<file path="src/rtl/instr_fetch_unit.sv">
// Instruction fetch unit: issues one fetch at a time to instruction memory,
// buffers returned words with their addresses, and flushes on redirect.
module instr_fetch_unit #(
  parameter logic [23:0] RESET_PC = 24'd10,
  parameter logic [23:0] PC_STEP  = 24'd3,
  parameter int unsigned DEPTH    = 2
) (
  input  logic        Clock,
  input  logic        Reset,
  output logic        mem_req_valid,
  output logic [23:0] mem_req_addr,
  input  logic        mem_req_ready,
  input  logic        mem_rsp_valid,
  input  logic [23:0] mem_rsp_data,
  output logic        ins_valid,
  output logic [23:0] ins_data,
  output logic [23:0] ins_pc,
  input  logic        ins_ready,
  input  logic        redirect_valid,
  input  logic [23:0] redirect_pc
);

  localparam int unsigned AW = (DEPTH > 1) ? $clog2(DEPTH) : 1;
  localparam logic [AW:0]   FULL_CNT = DEPTH[AW:0];
  localparam logic [AW:0]   CNT_ONE  = 1;
  localparam logic [AW-1:0] PTR_ONE  = 1;

  typedef enum logic [1:0] {
    ST_FETCH   = 2'd0,
    ST_WAIT    = 2'd1,
    ST_DISCARD = 2'd2
  } state_e;

  state_e        state_q;
  logic [23:0]   fetch_pc_q;
  logic [23:0]   req_pc_q;
  logic [AW-1:0] wr_ptr_q;
  logic [AW-1:0] rd_ptr_q;
  logic [AW:0]   count_q;
  logic [23:0]   pc_mem_q   [DEPTH];
  logic [23:0]   data_mem_q [DEPTH];

  logic          req_fire_s;
  logic          push_s;
  logic          pop_s;

  // Reset gates the handshake outputs so they are quiet before state settles.
  always_comb begin
    mem_req_valid = 1'b0;
    ins_valid     = 1'b0;
    if (Reset) begin
      mem_req_valid = 1'b0;
      ins_valid     = 1'b0;
    end else begin
      mem_req_valid = (state_q == ST_FETCH) && (count_q < FULL_CNT);
      ins_valid     = (count_q != '0);
    end
  end

  // Head presentation and event qualification; redirect cancels push and pop.
  always_comb begin
    mem_req_addr = fetch_pc_q;
    ins_data     = 24'd0;
    ins_pc       = 24'd0;
    if (ins_valid) begin
      ins_data = data_mem_q[rd_ptr_q];
      ins_pc   = pc_mem_q[rd_ptr_q];
    end else begin
      ins_data = 24'd0;
      ins_pc   = 24'd0;
    end
    req_fire_s = mem_req_valid && mem_req_ready;
    push_s     = (state_q == ST_WAIT) && mem_rsp_valid && !redirect_valid;
    pop_s      = ins_valid && ins_ready && !redirect_valid;
  end

  // Fetch FSM and fetch address; a response in FETCH is ignored.
  always_ff @(posedge Clock) begin
    if (Reset) begin
      state_q    <= ST_FETCH;
      fetch_pc_q <= RESET_PC;
      req_pc_q   <= RESET_PC;
    end else if (redirect_valid) begin
      fetch_pc_q <= redirect_pc;
      case (state_q)
        ST_FETCH:            state_q <= req_fire_s ? ST_DISCARD : ST_FETCH;
        ST_WAIT, ST_DISCARD: state_q <= mem_rsp_valid ? ST_FETCH : ST_DISCARD;
        default:             state_q <= ST_FETCH;
      endcase
    end else begin
      case (state_q)
        ST_FETCH: begin
          if (req_fire_s) begin
            req_pc_q   <= fetch_pc_q;
            fetch_pc_q <= fetch_pc_q + PC_STEP;
            state_q    <= ST_WAIT;
          end else begin
            state_q    <= ST_FETCH;
          end
        end
        ST_WAIT, ST_DISCARD: begin
          if (mem_rsp_valid) begin
            state_q <= ST_FETCH;
          end else begin
            state_q <= state_q;
          end
        end
        default: state_q <= ST_FETCH;
      endcase
    end
  end

  // Instruction buffer pointers and occupancy; storage needs no reset.
  always_ff @(posedge Clock) begin
    if (Reset || redirect_valid) begin
      wr_ptr_q <= '0;
      rd_ptr_q <= '0;
      count_q  <= '0;
    end else begin
      if (push_s) begin
        pc_mem_q[wr_ptr_q]   <= req_pc_q;
        data_mem_q[wr_ptr_q] <= mem_rsp_data;
        wr_ptr_q             <= wr_ptr_q + PTR_ONE;
      end
      if (pop_s) begin
        rd_ptr_q <= rd_ptr_q + PTR_ONE;
      end
      case ({push_s, pop_s})
        2'b10:   count_q <= count_q + CNT_ONE;
        2'b01:   count_q <= count_q - CNT_ONE;
        default: count_q <= count_q;
      endcase
    end
  end

endmodule

</file>
<file path="config.mk">
export PLATFORM = asap7
export DESIGN_NAME = instr_fetch_unit
export DESIGN_NICKNAME = d
export VERILOG_FILES = /design/src/rtl/instr_fetch_unit.sv
export SDC_FILE = /design/constraint.sdc
export NUM_CORES = 1
export LEC_CHECK = 0
export BUFFER_PORTS_ARGS = -buffer_cell BUFx4_ASAP7_75t_R
export CORE_ASPECT_RATIO = 0.75
export CORE_MARGIN = 1.2
export CORE_UTILIZATION = 52
export CORNER = TC
export DETAILED_ROUTE_END_ITERATION = 12
export GPL_ROUTABILITY_DRIVEN = 0
export PLACE_DENSITY = 0.81
export SYNTH_ARGS = -nofsm -noshare
export SYNTH_HDL_FRONTEND = slang
export SYNTH_SLANG_ARGS = --single-unit
</file>
<file path="constraint.sdc">
# times in ps, capacitances in fF
create_clock -name Clock -period 300 [get_ports Clock]
set_clock_uncertainty 5 [all_clocks]
set_input_delay 75 -clock Clock [delete_from_list [all_inputs] [get_ports Clock]]
set_output_delay 75 -clock Clock [all_outputs]
set_load 5 [all_outputs]
</file>
==> results of run 1 <==
==> power breakdown <==
group          internal (mW)  switching [mW]
combinational          0.122          0.0892
sequential             0.685          0.0483
clock                  0.369           0.263
==> per-layer routing <==
metal / GRT usage (%) / up-vias / routed length, µm
M1: - / 2963 / -
M2: 23.5 / 3940 / 896
M3: 16.0 / 408 / 902
M4: 3.19 / 85 / 193
M5: 2.53 / 0 / 68
M6: 0 / 0 / 0
M7: 0 / - / 0
==> final timing paths <==
path / startpoint / end / slack, ps / cells after the start
max: count_q[0] / ins_data[8] / -68 / 5
min: mem_rsp_data[14] / data_mem_q[0][14] / 14 / 2
max reg2reg: mem_req_addr[4] / mem_req_addr[22] / 4 / 6
min reg2reg: pc_mem_q[0][21] / pc_mem_q[0][21] / 49 / 1
==> layout by cell type (no fill, tap or decap), types with 9 or more instances in the layout <==
cell	count
BUFx4	75
AO21x1	65
DFFHQNx1	150
NAND2x1	102
AOI21x1	22
BUFx6f	65
OA211x2	76
OR3x1	16
AO22x1	9
OR2x2	9
NOR2x1	34
BUFx10	19
BUFx3	49
INVx1	77
OA21x2	32
AND2x2	63
OR4x1	10
==> repair_timing <==
item,CTS,global route
setup buffers,5,10
gates resized for setup,95,25
cloned,0,1
pin swaps,1,2
setup endpoints to repair,55,64
==> registers in the layout, summed over array words and instances, names as in the netlist, named ones only <==
register / count
mem_req_addr: 24
count_q: 2
req_pc_q: 24
pc_mem_q: 48
wr_ptr_q: 1
rd_ptr_q: 1
data_mem_q: 48
state_q: 2
==> worst reg2reg max path, delay by kind of cell (launching register included) <==
kind | cells | stage delay [ps]
flops | 1 | 55
simple gates | 4 | 171
buf+inv | 1 | 23
compound gates | 1 | 35
==> stage by stage <==
stage | total power [mW] | setup slack, ps | TNS, ps
detailed placement | 0.958 | -21.2 | -996
floorplan | 0.899 | 2.11 | 0
CTS | 1.58 | -68.8 | -3029
global placement | 0.955 | -17.9 | -881
finish | 1.58 | -67.7 | -3165
global route | 1.61 | -77.6 | -3658
==> kinds of logic (layout without fill, tap and decap cells) <==
family	after synthesis	in the layout	synth area share [%]
AOI/OAI and AO/OA	225	225	24.4
xor gates and xnor gates	11	11	1.75
buffers and inverters	141	316	7.77
DFF	151	151	43.4
and+or+nand+nor	257	257	22.8
==> final cells by class <==
type	count	share of cell area [%]
Inverter	85	2.95
Timing Repair Buffer	199	18.0
Clock buffer	21	3.76
Sequential cell	151	33.9
Tap cell	88	1.97
Clock inverter	11	1.21
Multi-Input combinational cell	493	38.2
==> impl_table.tex, run 1 <==
\begin{tabular}{lr}
\hline
Metric & Value \\
\hline
\multicolumn{2}{l}{\textbf{STA}} \\
Number of slew-limit violations in the final report & 0 \\
Highest achievable clock rate & $\sim$2700 MHz \\
Fin worst setup slack & -67.7 ps \\
Worst hold slack & 14.5 ps \\
Fin crit share & 123\% \\
Post-layout min period & roughly 370 ps \\
Number of hold violations in the final report & 0 \\
Measured slew at the worst slew-check pin & between 100 and 150 ps \\
Setup-violating endpoint count in the final report & 50 \\
Max-slew headroom at the worst pin & approximately two thirds \\
Setup repair after global routing missed its margin & yes \\
\multicolumn{2}{l}{\textbf{Worst setup path}} \\
Crit path top cell by count & BUFx6f \\
Crit end category & output pin \\
Cell class contributing the biggest share of worst-path delay & compound AO/OA/AOI/OAI gates \\
Setup CP Type & reg2out \\
Required time reported for the critical path endpoint & 220 ps \\
Crit-path max cell delay & 55 ps \\
Cell with the largest stage delay on the worst path & DFFHQNx1 \\
Biggest fanout along the worst timing path & 14 \\
Startpoint Class & register \\
WP data arrival & roughly 290 ps \\
Series of cell instances along the critical path & INVx1 -> OA21x2 -> BUFx6f -> OA211x2 -> BUFx6f \\
Crit path buf inv count & 3 \\
\multicolumn{2}{l}{\textbf{Synthesis}} \\
Synthesis warning total & 1 \\
Most frequent cells after synthesis & 151 x DFFHQNx1, 102 x NAND2x1, 85 x INVx1, 76 x OA211x2, 65 x AO21x1 \\
Cell Area, Synth & between 100 and 150 µm² \\
Post-synthesis cell count & 785 \\
Most area-consuming cells after synthesis & DFFHQNx1 43\%, NAND2x1 8.8\%, OA211x2 8.7\% \\
Sequential fraction of the synthesis area & 43.4\% \\
Most frequent cell after synthesis & DFFHQNx1 \\
Post-Synthesis Net Count & $\sim$840 \\
Flops \& latches, synth & 151 \\
Synth Area per Inst & 0.129 µm² \\
Commonest register cell after synthesis & DFFHQNx1 \\
Count of different cell masters after synthesis & 33 \\
Cell accounting for the most synthesized area & DFFHQNx1 \\
Share of synthesized flip-flops with an asynchronous set or reset & 0\% \\
Synth top area share & between 40\% and 50\% \\
\multicolumn{2}{l}{\textbf{Die}} \\
Height of the chip & between 10 and 15 µm \\
Number of standard-cell rows in the floorplan & 44 \\
Die Width & 18.5 µm \\
Total Die Area & 269 µm² \\
I/O pins & between 100 and 150 \\
Starting density of the core & a little over half \\
Core outline area & around 190 µm² \\
\multicolumn{2}{l}{\textbf{Cells and area}} \\
Final cell utilization of the core & between 60\% and 70\% \\
N\_diodes & 0 \\
Design Area, Final & 130 µm² \\
Post-route insts no fill & $\sim$1000 \\
Multi-input gate area in the final layout & 49.7 µm² \\
\# fillers & $\sim$940 \\
Final layout net count & about 1000 \\
Storage element area & $\sim$44 µm² \\
Proportion of layout cells with a drive suffix above 1 & 45.6\% \\
Area added between synthesis and finish & 28.0\% \\
\multicolumn{2}{l}{\textbf{Placed design}} \\
Placed Area & about 120 µm² \\
Number of port buffers & 127 \\
Placed cell count & about 1000 \\
Total half-perimeter wirelength after legalization and detailed placement & between 1500 and 2000 µm \\
\multicolumn{2}{l}{\textbf{Outcome}} \\
Failing checks & setup timing \\
Outcome & finished with violations \\
\multicolumn{2}{l}{\textbf{Drt}} \\
Final wirelength & $\sim$2100 µm \\
DRC & 0 \\
Violation count after the first detailed-routing iteration & 192 \\
Pre-antenna DRT Iters & 4 \\
Via Count & 7396 \\
Antenna violation net count after detailed routing & 0 \\
Via density & approximately 7.1 \\
Post-detailed-route wirelength per cell & just under 2 µm \\
\multicolumn{2}{l}{\textbf{Global route}} \\
Total overflow reported by the global router & 0 \\
Total global routing track utilization & roughly 9.2\% \\
Number of global-route vias before repair & 6527 \\
Largest net degree at the start of global routing & between 40 and 50 \\
Global-route wire length before repair & approximately 3200 µm \\
\multicolumn{2}{l}{\textbf{Hold path}} \\
Class of the worst hold path & in2reg \\
\multicolumn{2}{l}{\textbf{Pwr}} \\
Power per standard cell area & 12100 nW/µm² \\
Worst ir drop on vdd & $\sim$5.7 mV \\
Lkg Pwr & 148 nW \\
\multicolumn{2}{l}{\textbf{Clocking}} \\
H-tree lvl count & 4 \\
TritonCTS clock tree & done \\
Maximum number of buffers from clock root to sink & 2 \\
Root cell of the clock tree & BUFx4 \\
CTS clock-pin slew for the worst setup and hold paths & roughly 17 ps \\
Hold-fix buffers, CTS & 0 \\
Sink count of the clock tree & $\sim$150 \\
Inserted Clock Buffers & 17 \\
Clock latency on the worst-skew pair & approximately 84 ps \\
\multicolumn{2}{l}{\textbf{Run}} \\
Number of maximum-capacitance violations & 0 \\
\hline
\end{tabular}
No activity file was read; power rests on OpenSTA's default activity.
==> run 2, diff against run 1 <==
Settings changed: CORE_UTILIZATION 52 to 55, PLACE_DENSITY 0.81 to 0.82.
Clock period 300 ps to 410 ps, I/O delays scaled along.
==> impl_table.tex, run 2 (synthesis results as in run 1) <==
\begin{tabular}{lr}
\hline
Metric & Value \\
\hline
\multicolumn{2}{l}{\textbf{Outcome}} \\
Outcome & finished clean \\
\multicolumn{2}{l}{\textbf{Global route}} \\
Total global routing track utilization & roughly a tenth \\
Global-route wire length before repair & roughly 3300 µm \\
Largest net degree at the start of global routing & 97 \\
Total overflow reported by the global router & 0 \\
Number of global-route vias before repair & about 6900 \\
\multicolumn{2}{l}{\textbf{Worst setup path}} \\
Setup CP Type & reg2out \\
Cell with the largest stage delay on the worst path & DFFHQNx3 \\
Required time reported for the critical path endpoint & between 300 and 400 ps \\
Crit path buf inv count & 3 \\
Crit end category & output pin \\
Crit-path max cell delay & a little under 80 ps \\
Series of cell instances along the critical path & BUFx3 -> BUFx16f -> NAND2x1 -> OA211x2 -> BUFx4f \\
Cell class contributing the biggest share of worst-path delay & buffers and inverters \\
Register-to-Register Path Depth & 6 \\
Startpoint of the most critical register-to-register path & state\_q[1] \\
Biggest fanout along the worst timing path & 24 \\
Logic depth of the worst path, buffers included & 5 \\
Startpoint Class & register \\
WP data arrival & 295 ps \\
\multicolumn{2}{l}{\textbf{Drt}} \\
Sum of M4 wire segment lengths after detailed routing & roughly 250 µm \\
Highest routed metal layer & M5 \\
Via Count & approximately 7500 \\
Post-detailed-route wirelength per cell & between 2 and 2.5 µm \\
Sum of routed wire segments on M2 & 835 µm \\
Pre-antenna DRT Iters & 3 \\
Routed wl M3 & about 1000 µm \\
Violation count after the first detailed-routing iteration & approximately 170 \\
Via density & $\sim$7.5 \\
Antenna violation net count after detailed routing & 0 \\
DRC & 0 \\
Final wirelength & 2180 µm \\
\multicolumn{2}{l}{\textbf{Cells and area}} \\
Area added between synthesis and finish & 21.9\% \\
Most common cell after layout, fill and taps aside & DFFHQNx1 \\
Commonest cells after routing, fill and taps aside & 149 x DFFHQNx1, 96 x NAND2x1, 84 x INVx1 \\
Biggest registers after layout & data\_mem\_q: 48 flops, pc\_mem\_q: 48 flops \\
Final layout net count & between 900 and 1000 \\
Post-route insts no fill & 999 \\
N\_diodes & 0 \\
Design Area, Final & 124 µm² \\
Proportion of layout cells with a drive suffix above 1 & a little over two fifths \\
\# fillers & a little over 900 \\
\multicolumn{2}{l}{\textbf{Hold path}} \\
Hold depth & 2 \\
Class of the worst hold path & in2reg \\
Hold\_sp & mem\_rsp\_data[3] \\
\multicolumn{2}{l}{\textbf{STA}} \\
Max-slew headroom at the worst pin & roughly half \\
Highest achievable clock rate & between 2000 and 2500 MHz \\
Worst hold slack & $\sim$41 ps \\
Measured slew at the worst slew-check pin & 159 ps \\
Setup repair after global routing missed its margin & yes \\
Number of slew-limit violations in the final report & 0 \\
Number of hold violations in the final report & 0 \\
Fin crit share & roughly 98\% \\
Post-layout min period & 402 ps \\
Setup-violating endpoint count in the final report & 0 \\
Sum of negative setup slack & 0 ps \\
\multicolumn{2}{l}{\textbf{Die}} \\
I/O pins & between 100 and 150 \\
Height of the chip & around 14 µm \\
Starting density of the core & 56.0\% \\
Number of standard-cell rows in the floorplan & 43 \\
Core outline area & between 150 and 200 µm² \\
Die Width & roughly 18 µm \\
Total Die Area & between 200 and 300 µm² \\
\multicolumn{2}{l}{\textbf{Placed design}} \\
Number of port buffers & between 100 and 150 \\
Placed Area & 114 µm² \\
Total half-perimeter wirelength after legalization and detailed placement & approximately 1500 µm \\
Placed cell count & around 960 \\
\multicolumn{2}{l}{\textbf{Pwr}} \\
Worst ir drop on vdd & between 5 and 6 mV \\
Power per standard cell area & between 9000 and 10000 nW/µm² \\
Lkg Pwr & roughly 130 nW \\
Overall power of the completed layout & 1.15 mW \\
\multicolumn{2}{l}{\textbf{Clocking}} \\
Maximum number of buffers from clock root to sink & 2 \\
TritonCTS clock tree & done \\
Hold-fix buffers, CTS & 0 \\
Sink count of the clock tree & 151 \\
Inserted Clock Buffers & 17 \\
Root cell of the clock tree & BUFx4 \\
H-tree lvl count & 4 \\
CTS clock-pin slew for the worst setup and hold paths & 16 ps \\
Clock latency on the worst-skew pair & a little under 90 ps \\
\multicolumn{2}{l}{\textbf{Run}} \\
Number of maximum-capacitance violations & 0 \\
\hline
\end{tabular}
==> run 2: cell count changes in the layout (fill, tap and decap cells not counted), sizes merged <==
cell,change
INV,-3
CKINVDC,-2
BUF,-42
==> run 2: worst paths after layout <==
| path | endpoint | slack [ps] |
|---|---|---|
| min reg2reg | pc_mem_q[0][0] | 50 |
| max | ins_data[3] | 8 |
| min | data_mem_q[0][3] | 41 |
| max reg2reg | pc_mem_q[0][3] | 64 |
==> run 2: through the flow <==
stage          worst slack [ps]  utilization, %
2_1_floorplan              60.5               -
3_3_place_gp               23.3            63.2
3_5_place_dp               13.3            63.2
4_1_cts                    2.90            66.8
5_1_grt                   -1.58            68.3
6_report                   8.00            68.3
==> run 2: final cells by class <==
| type | count | area, µm² | share of cell area, % |
|---|---|---|---|
| clock inverter | 6 | 0.481 | 0.389 |
| sequential | 151 | 44.1 | 35.6 |
| tap | 86 | 2.51 | 2.03 |
| inverter | 85 | 3.73 | 3.01 |
| timing repair buffer | 152 | 17.3 | 14.0 |
| multi-input combinational | 493 | 50.0 | 40.4 |
| clock buffer | 26 | 5.69 | 4.59 |
==> run 2: timing repair <==
action                                  4_1_cts  5_1_grt
setup buffers                                 2        3
cloned                                        0        6
resized for setup                             5       65
endpoints found under the setup margin       48       43
pin swaps                                     1       32
==> run 2: report_power, final <==
| group | leakage [nW] | total, mW | switching [mW] | internal (mW) |
|---|---|---|---|---|
| Sequential | 33.9 | 0.541 | 0.0388 | 0.502 |
| Combinational | 89.7 | 0.144 | 0.0612 | 0.0828 |
| Clock | 9.15 | 0.469 | 0.172 | 0.297 |
| Total | 133 | 1.15 | 0.272 | 0.882 |
==> run 2: layer usage <==
layer / vias up / global-route usage [%]
M4: 96 / 3.74
M3: 498 / 19.0
M2: 4015 / 23.1
M1: 2868 / -
M5: 0 / 2.76
M7: - / 0
M6: 0 / 0
